==> src/rtl/keypad_scanner.sv <==
// 4x4 matrix keypad scanner: drives columns one at a time, debounces whole-scan results,
// and shifts each accepted key code into a 32-bit nibble register.
module keypad_scanner #(
    parameter int unsigned SCAN_DIV       = 100000,
    parameter int unsigned DEBOUNCE_SCANS = 4
) (
    input  logic        clk,
    input  logic        reset,
    input  logic [3:0]  row,
    input  logic        clear,
    output logic [3:0]  col,
    output logic        key_valid,
    output logic [3:0]  key_code,
    output logic        key_held,
    output logic [31:0] value
);

    typedef enum logic [1:0] {StIdle, StCand, StPressed, StRelease} state_e;

    logic [3:0]  row_s1_q, row_s2_q;
    logic [31:0] slot_cnt_q;
    logic [1:0]  col_idx_q;
    logic [11:0] scan_q;
    logic        slot_end, scan_end;
    logic [15:0] scan_full;
    logic [4:0]  hit_cnt;
    logic [3:0]  hit_code;
    logic        no_key, one_key;

    state_e      state_q, state_d;
    logic [3:0]  cand_q, cand_d;
    logic [31:0] deb_q, deb_d;
    logic        accept;

    logic        key_valid_q;
    logic [3:0]  key_code_q;
    logic [31:0] value_q;

    // Bit c*4+r of a scan vector is set when the key at row r, column c is pressed.
    function automatic logic [3:0] code_of(input logic [3:0] idx);
        logic [3:0] code;
        unique case (idx)
            4'h0: code = 4'h1;  4'h1: code = 4'h4;  4'h2: code = 4'h7;  4'h3: code = 4'h0;
            4'h4: code = 4'h2;  4'h5: code = 4'h5;  4'h6: code = 4'h8;  4'h7: code = 4'hF;
            4'h8: code = 4'h3;  4'h9: code = 4'h6;  4'hA: code = 4'h9;  4'hB: code = 4'hE;
            4'hC: code = 4'hA;  4'hD: code = 4'hB;  4'hE: code = 4'hC;  default: code = 4'hD;
        endcase
        return code;
    endfunction

    assign slot_end  = (slot_cnt_q == SCAN_DIV - 1);
    assign scan_end  = slot_end && (col_idx_q == 2'd3);
    // Column 3 is classified straight from the synchronizer in its sampling cycle.
    assign scan_full = {~row_s2_q, scan_q};

    always_comb begin
        hit_cnt  = '0;
        hit_code = '0;
        for (int i = 0; i < 16; i++) begin
            if (scan_full[i]) begin
                hit_cnt  = hit_cnt + 5'd1;
                hit_code = code_of(4'(i));
            end
        end
    end

    assign no_key  = (hit_cnt == 5'd0);
    assign one_key = (hit_cnt == 5'd1);

    always_ff @(posedge clk or negedge reset) begin
        if (!reset) begin
            row_s1_q   <= 4'hF;
            row_s2_q   <= 4'hF;
            slot_cnt_q <= '0;
            col_idx_q  <= '0;
            scan_q     <= '0;
        end else begin
            row_s1_q <= row;
            row_s2_q <= row_s1_q;
            if (slot_end) begin
                slot_cnt_q <= '0;
                col_idx_q  <= col_idx_q + 2'd1;
                unique case (col_idx_q)
                    2'd0:    scan_q[3:0]  <= ~row_s2_q;
                    2'd1:    scan_q[7:4]  <= ~row_s2_q;
                    2'd2:    scan_q[11:8] <= ~row_s2_q;
                    default: ;
                endcase
            end else begin
                slot_cnt_q <= slot_cnt_q + 32'd1;
            end
        end
    end

    always_comb begin
        state_d = state_q;
        cand_d  = cand_q;
        deb_d   = deb_q;
        accept  = 1'b0;
        if (scan_end) begin
            unique case (state_q)
                StIdle: begin
                    if (one_key) begin
                        if (DEBOUNCE_SCANS == 1) begin
                            accept  = 1'b1;
                            state_d = StPressed;
                        end else begin
                            state_d = StCand;
                            cand_d  = hit_code;
                            deb_d   = 32'd1;
                        end
                    end
                end
                StCand: begin
                    if (one_key && hit_code == cand_q) begin
                        if (deb_q + 32'd1 >= DEBOUNCE_SCANS) begin
                            accept  = 1'b1;
                            state_d = StPressed;
                        end else begin
                            deb_d = deb_q + 32'd1;
                        end
                    end else if (one_key) begin
                        cand_d = hit_code;
                        deb_d  = 32'd1;
                    end else begin
                        state_d = StIdle;
                    end
                end
                StPressed: begin
                    if (no_key) begin
                        if (DEBOUNCE_SCANS == 1) begin
                            state_d = StIdle;
                        end else begin
                            state_d = StRelease;
                            deb_d   = 32'd1;
                        end
                    end
                end
                StRelease: begin
                    if (!no_key) begin
                        state_d = StPressed;
                    end else if (deb_q + 32'd1 >= DEBOUNCE_SCANS) begin
                        state_d = StIdle;
                    end else begin
                        deb_d = deb_q + 32'd1;
                    end
                end
                default: state_d = StIdle;
            endcase
        end
    end

    always_ff @(posedge clk or negedge reset) begin
        if (!reset) begin
            state_q     <= StIdle;
            cand_q      <= '0;
            deb_q       <= '0;
            key_valid_q <= 1'b0;
            key_code_q  <= '0;
            value_q     <= '0;
        end else begin
            state_q     <= state_d;
            cand_q      <= cand_d;
            deb_q       <= deb_d;
            key_valid_q <= accept;
            if (accept) key_code_q <= hit_code;
            // clear takes priority over a coincident accept.
            if (clear) value_q <= '0;
            else if (accept) value_q <= {value_q[27:0], hit_code};
        end
    end

    assign col       = ~(4'b0001 << col_idx_q);
    assign key_valid = key_valid_q;
    assign key_code  = key_code_q;
    assign key_held  = (state_q == StPressed) || (state_q == StRelease);
    assign value     = value_q;

endmodule

==> config.mk <==
export PLATFORM = ihp-sg13g2
export DESIGN_NAME = keypad_scanner
export DESIGN_NICKNAME = d
export VERILOG_FILES = /design/src/rtl/keypad_scanner.sv
export SDC_FILE = /design/constraint.sdc
export NUM_CORES = 1
export LEC_CHECK = 0
export ABC_AREA = 1
export BUFFER_PORTS_ARGS = -buffer_cell sg13g2_buf_2
export CAP_MARGIN = 20
export CORE_ASPECT_RATIO = 1.1
export CORE_UTILIZATION = 60
export CTS_CLUSTER_DIAMETER = 150
export DETAILED_ROUTE_END_ITERATION = 10
export PLACE_DENSITY_LB_ADDON = 0.12
export SYNTH_ARGS = -nofsm -noshare
export SYNTH_HDL_FRONTEND = slang
export SYNTH_SLANG_ARGS = --single-unit
==> constraint.sdc <==
create_clock -name clk -period 3.6 [get_ports clk]
set_input_delay 0.18 -clock clk [delete_from_list [all_inputs] [get_ports clk]]
set_output_delay 0.18 -clock clk [all_outputs]
set_load 0.01 [all_outputs]
==> results of run 1 <==
## cell usage in the layout (no fill, tap or decap), types with 2 or more instances in the layout
| cell | count |
|---|---|
| nand2b_1 | 7 |
| nor2b_1 | 12 |
| nand4_1 | 24 |
| a21oi_1 | 12 |
| dlygate4sd3_1 | 4 |
| o21ai_1 | 32 |
| nor3_1 | 17 |
| xor2_1 | 12 |
| inv_1 | 96 |
| buf_16 | 16 |
| nand2_2 | 47 |
| nand3_1 | 81 |
| xnor2_1 | 24 |
| nor2b_2 | 4 |
| nor2_1 | 68 |
| nor4_1 | 12 |
| buf_1 | 43 |
| buf_8 | 33 |
| buf_2 | 51 |
| inv_2 | 5 |
| nand2_1 | 138 |
| and2_1 | 2 |
| dfrbpq_1 | 128 |
| nor2_2 | 10 |
| buf_4 | 3 |
| a21oi_2 | 2 |
## worst max-delay path by stage
stage	start	to	slack (ns)	cells past startpoint
2_1_floorplan	slot_cnt_q[0]	slot_cnt_q[30]	0.85	27
3_3_place_gp	scan_q[1]	value[11]	0.33	30
3_5_place_dp	scan_q[1]	value[10]	0.08	30
4_1_cts	scan_q[1]	value[9]	0.06	29
5_1_grt	scan_q[0]	key_code[1]	0.003	33
6_report	scan_q[0]	key_code[1]	0.35	35
## power groups by stage
stage	Clock (mW)	Combinational, mW	Sequential, mW
after global placement	0	0.0498	1.96
after floorplan	0	0.0217	1.96
after detailed placement	0	0.0513	1.96
after global routing	1.92	0.0612	1.94
after CTS	1.85	0.0543	1.94
final	1.83	0.0551	1.94
## through the flow
step	util	total power, mW	hold slack (ns)	setup slack, ns
2_1_floorplan	-	1.98	0.184	0.849
3_5_place_dp	0.638	2.01	0.186	0.0808
3_3_place_gp	0.638	2.01	0.184	0.331
5_1_grt	0.726	3.92	0.0270	0.00255
6_report	0.726	3.83	0.0545	0.354
4_1_cts	0.720	3.84	0.0484	0.0620
## kinds of logic after synthesis
| group | count (synthesis) |
|---|---|
| compound gates | 48 |
| xor+xnor | 36 |
| buf+inv | 121 |
| flops | 129 |
| simple gates | 424 |
## timing repair
item,in CTS,in global routing
setup buffers,0,10
hold buffers,4,0
endpoints found under the setup margin,0,56
endpoints found under the hold margin,4,0
resized for setup,0,9
## flip-flops by register name (all words and copies together) (netlist names)
name	cells
cand_q	4
col_idx_q	2
deb_q	32
key_code	4
key_valid	1
row_s1_q	4
row_s2_q	4
scan_q	12
slot_cnt_q	32
state_q	2
value	32
## metal layers
metal | vias to the layer above | track usage
Metal4 | 0 | 0.000587
Metal5 | - | 0
Metal3 | 88 | 0.119
Metal1 | 2802 | -
Metal2 | 2388 | 0.231
## final cells by class
cell class                      instances  area (um2)
Sequential cell                       129        6320
Fill cell                             865        5250
Multi-Input combinational cell        508        4640
Clock buffer                           49        1500
Timing Repair Buffer                  101         884
Inverter                              101         564
Clock inverter                          1        5.44
## worst max-delay path: cells and delay by family, from the launching register on
kind / cells / cell delay, ns
AOI/OAI and AO/OA: 3 / 0.24
buffers and inverters: 7 / 0.69
DFF: 1 / 0.21
and+or+nand+nor: 25 / 1.97
==> impl_metrics.py, run 1 <==
metrics = {
    "clocking": {
        "cts_max_path_buffers": 3,
        "htree_levels": 5,
        "cts_tree": "done",
        "cts_inserted_buffers": 49,
        "clkTransAtPathRegs_ns": 0.02,
        "clk_latency_ns": 0.37,
        "cts_root_buffer": "buf_8",
        "cts_sinks": 129,
    },
    "hold_path": {
        "hold_path.class": "in2async",
    },
    "global_route": {
        "grt_pass1_wl_um": 31400,
        "track_usage": 0.0846,
        "grt_max_degree": 17,
        "grt_pass1_vias": 5268,
        "antenna_found_initial": 0,
        "overflow": 0,
    },
    "power": {
        "p_switching_mw": 0.557,
        "ir_drop_v": 0.00891,
        "p_leak_nw": 425,
        "pwr-share-comb": 0.014,
        "power_frac_clock": 0.478,
        "p_int_mw": 3.27,
        "power.density_mw_per_mm2": 275,
        "pwr-share-seq": 0.507,
        "swShare": 0.146,
    },
    "logic_synthesis": {
        "yosys.area_share.simple": 0.309,
        "synth_comb_area_leader": "simple AND/OR/NAND/NOR gates",
        "yosysWarnings": 1,
        "synthTopCellsByCount": "138 x nand2_1, 129 x dfrbpq_1, 95 x inv_1",
        "syn-cell-area_mm2": 0.0118,
        "synth_nets": 765,
        "netlist.area_leader.share": 0.535,
        "synth_cell_type_count": 29,
        "synth_cells": 758,
        "muxShareOfSynthArea": 0,
        "ys_seq_area_frac": 0.535,
        "synth-seq-cells": 129,
        "ys.flop_type": "dfrbpq_1",
        "synthTopCellsByArea": "dfrbpq_1 53%, nand2_1 8.5%, nand3_1 6.2%",
        "synth_largest_area_cell": "dfrbpq_1",
        "avgSynthCellArea_um2": 15.6,
        "synth_compound_area_frac": 0.0382,
        "synth_xor_xnor_area_share": 0.0442,
        "yosysMostFrequentCell": "nand2_1",
    },
    "outcome": {
        "failed_checks": "max-fanout violations",
        "status": "finished with violations",
    },
    "setup_path": {
        "max_stage_delay_ns": 0.21,
        "startpoint_type": "register",
        "r2r_end": "key_code[1]",
        "reg2regPathDepth": 35,
        "cp-end-kind": "register",
        "worstPathRequired_ns": 3.81,
        "path_class": "reg2reg",
        "cp_max_fo": 8,
        "crit_arrival_ns": 3.46,
        "cpMostUsedCell": "nand2_1",
        "reg2reg_from": "scan_q[0]",
        "cp_slowest_cell": "dfrbpq_1",
        "rrSetupSlack_ns": 0.35,
    },
    "routing": {
        "wl_metal3_um": 7510,
        "drt-initial-drc-count": 317,
        "drt-metal2-wl_um": 11200,
        "wire_per_inst_um": 21.4,
        "drtPass1Iterations": 4,
        "top_layer_used": "Metal4",
        "finalWirelength_um": 19100,
        "viasPerCell": 5.94,
        "drc_errors": 0,
        "wl_metal4_um": 338,
        "ant_nets": 0,
        "num_vias": 5278,
    },
    "sta": {
        "rsz0062_at_grt": "no",
        "post-route-period-util": 0.902,
        "drv_fanout": 1,
        "clock.fmax_ghz": 0.308,
        "setup-tns-final_ns": 0,
        "worst-slew-pin-transition_ns": 0.300,
        "slew_viol_final": 0,
        "period_minus_slack_ns": 3.25,
        "skew_ns": 0.0138,
        "setup_viol": 0,
        "max_slew_margin": 0.880,
        "hold_viol_final": 0,
    },
    "finish": {
        "finalNonFillerCells": 889,
        "layout.nets": 897,
        "fin_area_mm2": 0.0139,
        "drive_gt1_frac": 0.196,
        "diodes": 0,
        "syn2layout_area_growth_pct": 17.8,
    },
    "floorplan": {
        "die_h_um": 182,
        "num_rows": 38,
        "io_pins": 49,
        "coreArea_mm2": 0.0192,
        "dieArea_mm2": 0.0308,
        "fp.dieW_um": 169,
        "nWellTaps": 0,
        "initial_core_util": 0.617,
    },
    "placed_design": {
        "dp_cells": 825,
        "placed_area_mm2": 0.0122,
        "place_congestion": 0.436,
        "dp_hpwl_um": 14100,
        "port_buffers": 48,
    },
    "flow_run": {
        "maxCapViolations": 0,
    },
}
(Power assumes the default switching activity.)
==> run 2: changes to the inputs <==
==> constraint.sdc (replaced) <==
create_clock -name clk -period 3.6 [get_ports clk]
set_input_delay 0.54 -clock clk [delete_from_list [all_inputs] [get_ports clk]]
set_output_delay 0.54 -clock clk [all_outputs]
set_load 0.01 [all_outputs]
==> impl_metrics.py, run 2 (same netlist as run 1, synthesis figures left out) <==
metrics = {
    "outcome": {
        "status": "finished with violations",
        "failed_checks": "max-fanout violations",
    },
    "setup_path": {
        "cp_slowest_cell": "buf_1",
        "max_stage_delay_ns": 0.24,
        "path_delay_family": "simple AND/OR/NAND/NOR gates",
        "cpMostUsedCell": "nand2_1",
        "startpoint_type": "register",
        "reg2reg_from": "scan_q[0]",
        "crit_arrival_ns": 3.51,
        "cp_max_fo": 8,
        "path_class": "reg2reg",
        "cp_num_buf_inv": 5,
        "cp-end-kind": "register",
        "worstPathRequired_ns": 3.84,
        "crit_start": "scan_q[0]",
        "rrSetupSlack_ns": 0.33,
    },
    "clocking": {
        "cts_max_path_buffers": 3,
        "cts_root_buffer": "buf_8",
        "htree_levels": 5,
        "clk_latency_ns": 0.36,
        "cts_tree": "done",
        "clkTransAtPathRegs_ns": 0.02,
        "cts_sinks": 129,
        "cts_inserted_buffers": 49,
    },
    "global_route": {
        "grt_pass1_vias": 5328,
        "overflow": 0,
        "grt_pass1_wl_um": 31900,
        "grt_max_degree": 17,
        "antenna_found_initial": 0,
        "track_usage": 0.0858,
    },
    "routing": {
        "drc_errors": 0,
        "ant_nets": 0,
        "viasPerCell": 5.90,
        "finalWirelength_um": 19100,
        "drt-initial-drc-count": 311,
        "drtPass1Iterations": 5,
        "num_vias": 5274,
        "wire_per_inst_um": 21.3,
    },
    "placed_design": {
        "port_buffers": 48,
        "dp_hpwl_um": 13900,
        "placed_area_mm2": 0.0122,
        "place_congestion": 0.436,
    },
    "floorplan": {
        "fp.dieW_um": 169,
        "num_rows": 38,
        "dieArea_mm2": 0.0308,
        "nWellTaps": 0,
        "coreArea_mm2": 0.0192,
        "io_pins": 49,
        "die_h_um": 182,
        "initial_core_util": 0.617,
    },
    "sta": {
        "period_minus_slack_ns": 3.27,
        "max_slew_margin": 0.882,
        "setup_viol": 0,
        "clock.fmax_ghz": 0.306,
        "worst-slew-pin-transition_ns": 0.296,
        "slew_viol_final": 0,
        "hold_viol_final": 0,
        "setup-tns-final_ns": 0,
        "post-route-period-util": 0.908,
        "skew_ns": 0.0147,
        "drv_fanout": 1,
    },
    "power": {
        "swShare": 0.146,
        "p_switching_mw": 0.556,
        "power_frac_clock": 0.479,
        "p_int_mw": 3.27,
        "pwr-share-comb": 0.014,
        "pwr-share-seq": 0.508,
        "ir_drop_v": 0.00685,
        "power.density_mw_per_mm2": 275,
        "p_leak_nw": 427,
    },
    "finish": {
        "syn2layout_area_growth_pct": 17.6,
        "final_common_cell": "nand2_1",
        "mostFrequentLayoutCells": "138 x nand2_1, 128 x dfrbpq_1, 96 x inv_1",
        "nFillCells": 861,
        "fin_area_mm2": 0.0139,
        "layout.nets": 902,
        "drive_gt1_frac": 0.192,
        "diodes": 0,
    },
    "hold_path": {
        "min_from": "row_s1_q[2]",
        "hold_path.class": "reg2reg",
    },
    "flow_run": {
        "maxCapViolations": 0,
    },
}
run 2: changes by cell type in the layout (fill, tap and decap cells not counted):
cell	delta
nor3_1	+1
buf_1	+10
buf_4	-1
dlygate4sd3_1	-4
nor3_2	-1
run 2: area by class of cell:
| cell class | instances | area [um2] | area share |
|---|---|---|---|
| Clock inverter | 1 | 5.44 | 0.000391 |
| Inverter | 101 | 564 | 0.0406 |
| Timing Repair Buffer | 106 | 876 | 0.0630 |
| Multi-Input combinational cell | 508 | 4630 | 0.333 |
| Sequential cell | 129 | 6320 | 0.455 |
| Clock buffer | 49 | 1500 | 0.108 |
run 2: metal layers:
| metal | GRT usage | wire [um] |
|---|---|---|
| Metal2 | 0.236 | 11200 |
| Metal3 | 0.120 | 7460 |
| Metal4 | 0 | 435 |
| Metal5 | 0 | 0 |
run 2: per-stage QoR:
step	util	cells	total power, mW	hold slack [ns]	setup WS [ns]
final	0.725	894	3.82	0.191	0.330
after global routing	0.725	894	3.91	0.194	-0.0203
after CTS	0.717	876	3.84	0.187	0.0827
after detailed placement	0.638	826	2.01	0.186	0.0900
after global placement	0.638	826	2.01	0.184	0.310
after floorplan	-	758	1.98	0.184	0.849
run 2: path summary, 6_finish.rpt:
path / end / depth (start not counted)
min in group asynchronous: deb_q[14] / 2
worst min-delay path: row_s2_q[2] / 0
max in group asynchronous: key_code[3] / 5
worst max register to register: value[9] / 35
worst max-delay path: value[9] / 35
worst min register to register: row_s2_q[2] / 0
run 2: timing repair:
item | CTS | global route
hold buffers | 0 | 0
endpoints found under the setup margin | 0 | 62
gates resized for setup | 0 | 8
setup buffers | 0 | 18
run 2: power by group through the flow:
stage	Sequential [mW]	Combinational [mW]	Clock [mW]
after global placement	1.96	0.0505	0
after detailed placement	1.96	0.0513	0
after global routing	1.94	0.0586	1.92
final	1.94	0.0523	1.83
after CTS	1.94	0.0517	1.85
after floorplan	1.96	0.0217	0
run 2: worst reg2reg max path, delay by kind of cell, from the launching register on:
family	cells	stage delay, ns
and+or+nand+nor	28	2.23
DFF	1	0.21
AOI/OAI and AO/OA	2	0.15
buffers and inverters	5	0.58
==> run 3: changes to the inputs <==
--- a/config.mk
+++ b/config.mk
@@ -5,10 +5,7 @@
 export SDC_FILE = /design/constraint.sdc
 export NUM_CORES = 1
 export LEC_CHECK = 0
-export ABC_AREA = 1
 export BUFFER_PORTS_ARGS = -buffer_cell sg13g2_buf_2
-export CAP_MARGIN = 20
-export CORE_ASPECT_RATIO = 1.1
 export CORE_UTILIZATION = 60
 export CTS_CLUSTER_DIAMETER = 150
 export DETAILED_ROUTE_END_ITERATION = 10
==> impl_metrics.py, run 3 <==
metrics = {
    "global_route": {
        "track_usage": 0.0915,
        "grt_pass1_vias": 5328,
        "overflow": 0,
        "grt_pass1_wl_um": 34700,
        "antenna_found_initial": 0,
        "grt_max_degree": 17,
    },
    "placed_design": {
        "place_congestion": 0.490,
        "pre_cts_slack_ns": 0.368,
        "dp_hpwl_um": 15600,
        "port_buffers": 48,
    },
    "setup_path": {
        "path_class": "reg2reg",
        "rrSetupSlack_ns": 0.30,
        "worstPathRequired_ns": 3.84,
        "cp-end-kind": "register",
        "r2r_end": "value[30]",
        "cp_max_fo": 8,
        "startpoint_type": "register",
        "crit_start": "scan_q[0]",
        "reg2reg_from": "scan_q[0]",
        "reg2regPathDepth": 13,
        "cp-endpoint": "value[30]",
        "crit_arrival_ns": 3.54,
    },
    "floorplan": {
        "dieArea_mm2": 0.0323,
        "die_h_um": 180,
        "nWellTaps": 0,
        "initial_core_util": 0.623,
        "num_rows": 37,
        "fp.dieW_um": 180,
        "io_pins": 49,
        "coreArea_mm2": 0.0202,
    },
    "hold_path": {
        "hold_path.class": "reg2reg",
    },
    "sta": {
        "clock.fmax_ghz": 0.303,
        "setup_viol": 0,
        "skew_ns": 0.00904,
        "post-route-period-util": 0.916,
        "drv_fanout": 1,
        "slew_viol_final": 0,
        "hold_viol_final": 0,
        "rsz0062_at_grt": "no",
        "setup-tns-final_ns": 0,
        "max_slew_margin": 0.775,
        "worst-slew-pin-transition_ns": 0.565,
        "period_minus_slack_ns": 3.30,
        "postLayoutSetupSlackWorst_ns": 0.304,
    },
    "finish": {
        "layout.nets": 818,
        "mostFrequentLayoutCells": "129 x dfrbpq_1, 60 x mux2_1, 53 x buf_1",
        "nFillCells": 878,
        "diodes": 0,
        "syn2layout_area_growth_pct": 14.2,
        "utilization": 0.711,
        "drive_gt1_frac": 0.130,
        "final_common_cell": "dfrbpq_1",
    },
    "logic_synthesis": {
        "synth_cells": 705,
        "synth-seq-cells": 129,
        "synth_nets": 712,
        "yosysWarnings": 1,
        "netlist.area_leader.share": 0.502,
        "synth_largest_area_cell": "dfrbpq_1",
        "ys.flop_type": "dfrbpq_1",
        "synth_cell_type_count": 35,
        "yosysMostFrequentCell": "dfrbpq_1",
        "synthTopCellsByCount": "129 x dfrbpq_1, 60 x mux2_1, 51 x nand2_1",
        "synthTopCellsByArea": "dfrbpq_1 50%, mux2_1 8.7%, xnor2_1 5.3%",
        "avgSynthCellArea_um2": 17.9,
        "ys_seq_area_frac": 0.502,
        "syn-cell-area_mm2": 0.0126,
    },
    "outcome": {
        "status": "finished with violations",
        "failed_checks": "max-fanout violations",
    },
    "clocking": {
        "cts_max_path_buffers": 3,
        "post-cts-setup-buffers": 0,
        "cts_tree": "done",
        "clk_latency_ns": 0.37,
        "cts_inserted_buffers": 49,
        "cts_root_buffer": "buf_8",
        "clkTransAtPathRegs_ns": 0.02,
        "cts_sinks": 129,
        "htree_levels": 5,
        "hold_buffers": 0,
        "ctsResizeCount": 0,
    },
    "routing": {
        "ant_nets": 0,
        "finalWirelength_um": 21300,
        "viasPerCell": 6.53,
        "drt-initial-drc-count": 397,
        "num_vias": 5291,
        "wire_per_inst_um": 26.2,
        "drtPass1Iterations": 4,
        "drc_errors": 0,
    },
    "flow_run": {
        "maxCapViolations": 0,
    },
    "power": {
        "total_power_mw": 3.81,
        "p_leak_nw": 473,
        "ir_drop_v": 0.00543,
        "power.density_mw_per_mm2": 266,
    },
}
## run 3: cell count changes after synthesis, sizes merged, moves of 11 or more
cell / change
nand2: -134
inv: -75
and2: +44
a21oi: +11
xnor2: +22
nor2b: +24
buf: +28
nor4: +16
nor2: -34
a21o: +11
or2: +14
mux2: +61
nand3: -54
o21ai: -12
## run 3: cell type report
cell class,instances,area (um2),share of cell area
Clock buffer,49,1500,0.105
Clock inverter,1,5.44,0.000379
Inverter,26,142,0.00985
Multi-Input combinational cell,502,5560,0.387
Sequential cell,129,6320,0.440
Timing Repair Buffer,103,838,0.0583
## run 3: worst min path at each step
stage	endpoint	from	cells after the start
3_3_place_gp	row_s2_q[3]	row_s1_q[3]	0
2_1_floorplan	row_s2_q[0]	row_s1_q[0]	0
3_5_place_dp	row_s2_q[0]	row_s1_q[0]	0
6_report	row_s2_q[3]	row_s1_q[3]	0
5_1_grt	row_s2_q[1]	row_s1_q[1]	0
4_1_cts	row_s2_q[3]	row_s1_q[3]	0
## run 3: cell families after synthesis
| group | after synthesis | synth area share |
|---|---|---|
| xor gates and xnor gates | 60 | 0.0692 |
| DFF | 129 | 0.502 |
| and+or+nand+nor | 311 | 0.225 |
| AOI/OAI and AO/OA | 70 | 0.0591 |
| muxes | 61 | 0.0881 |
| buffers and inverters | 74 | 0.0562 |
## run 3: per-layer routing
| layer | up-vias | GRT usage | wire (um) |
|---|---|---|---|
| Metal5 | - | 0 | 16 |
| Metal4 | 2 | 0.00475 | 921 |
| Metal3 | 162 | 0.136 | 8810 |
| Metal2 | 2391 | 0.237 | 11500 |
| Metal1 | 2736 | - | - |
## run 3: critical path, stage by stage, from the launching register on
cell,delay (ns)
dfrbpq_1,0.26
xnor2_1,0.13
xnor2_1,0.32
xnor2_1,0.42
xnor2_1,0.41
xnor2_1,0.17
nor2_1,0.07
a221oi_1,0.18
xnor2_1,0.13
mux2_2,0.22
a21oi_2,0.10
and4_1,0.31
buf_1,0.26
mux2_1,0.22
## run 3: power by group
part           switching, mW  internal [mW]  total [mW]
Clock                  0.506           1.31        1.82
Combinational         0.0370         0.0154      0.0524
Sequential           0.00275           1.94        1.94
## run 3: through the flow
step | hold slack, ns | instance area [um2] | instances
2_1_floorplan | 0.184 | 12600 | 705
3_3_place_gp | 0.184 | 12900 | 760
3_5_place_dp | 0.184 | 12900 | 760
4_1_cts | 0.190 | 14400 | 810
5_1_grt | 0.195 | 14400 | 810
6_report | 0.187 | 14400 | 810
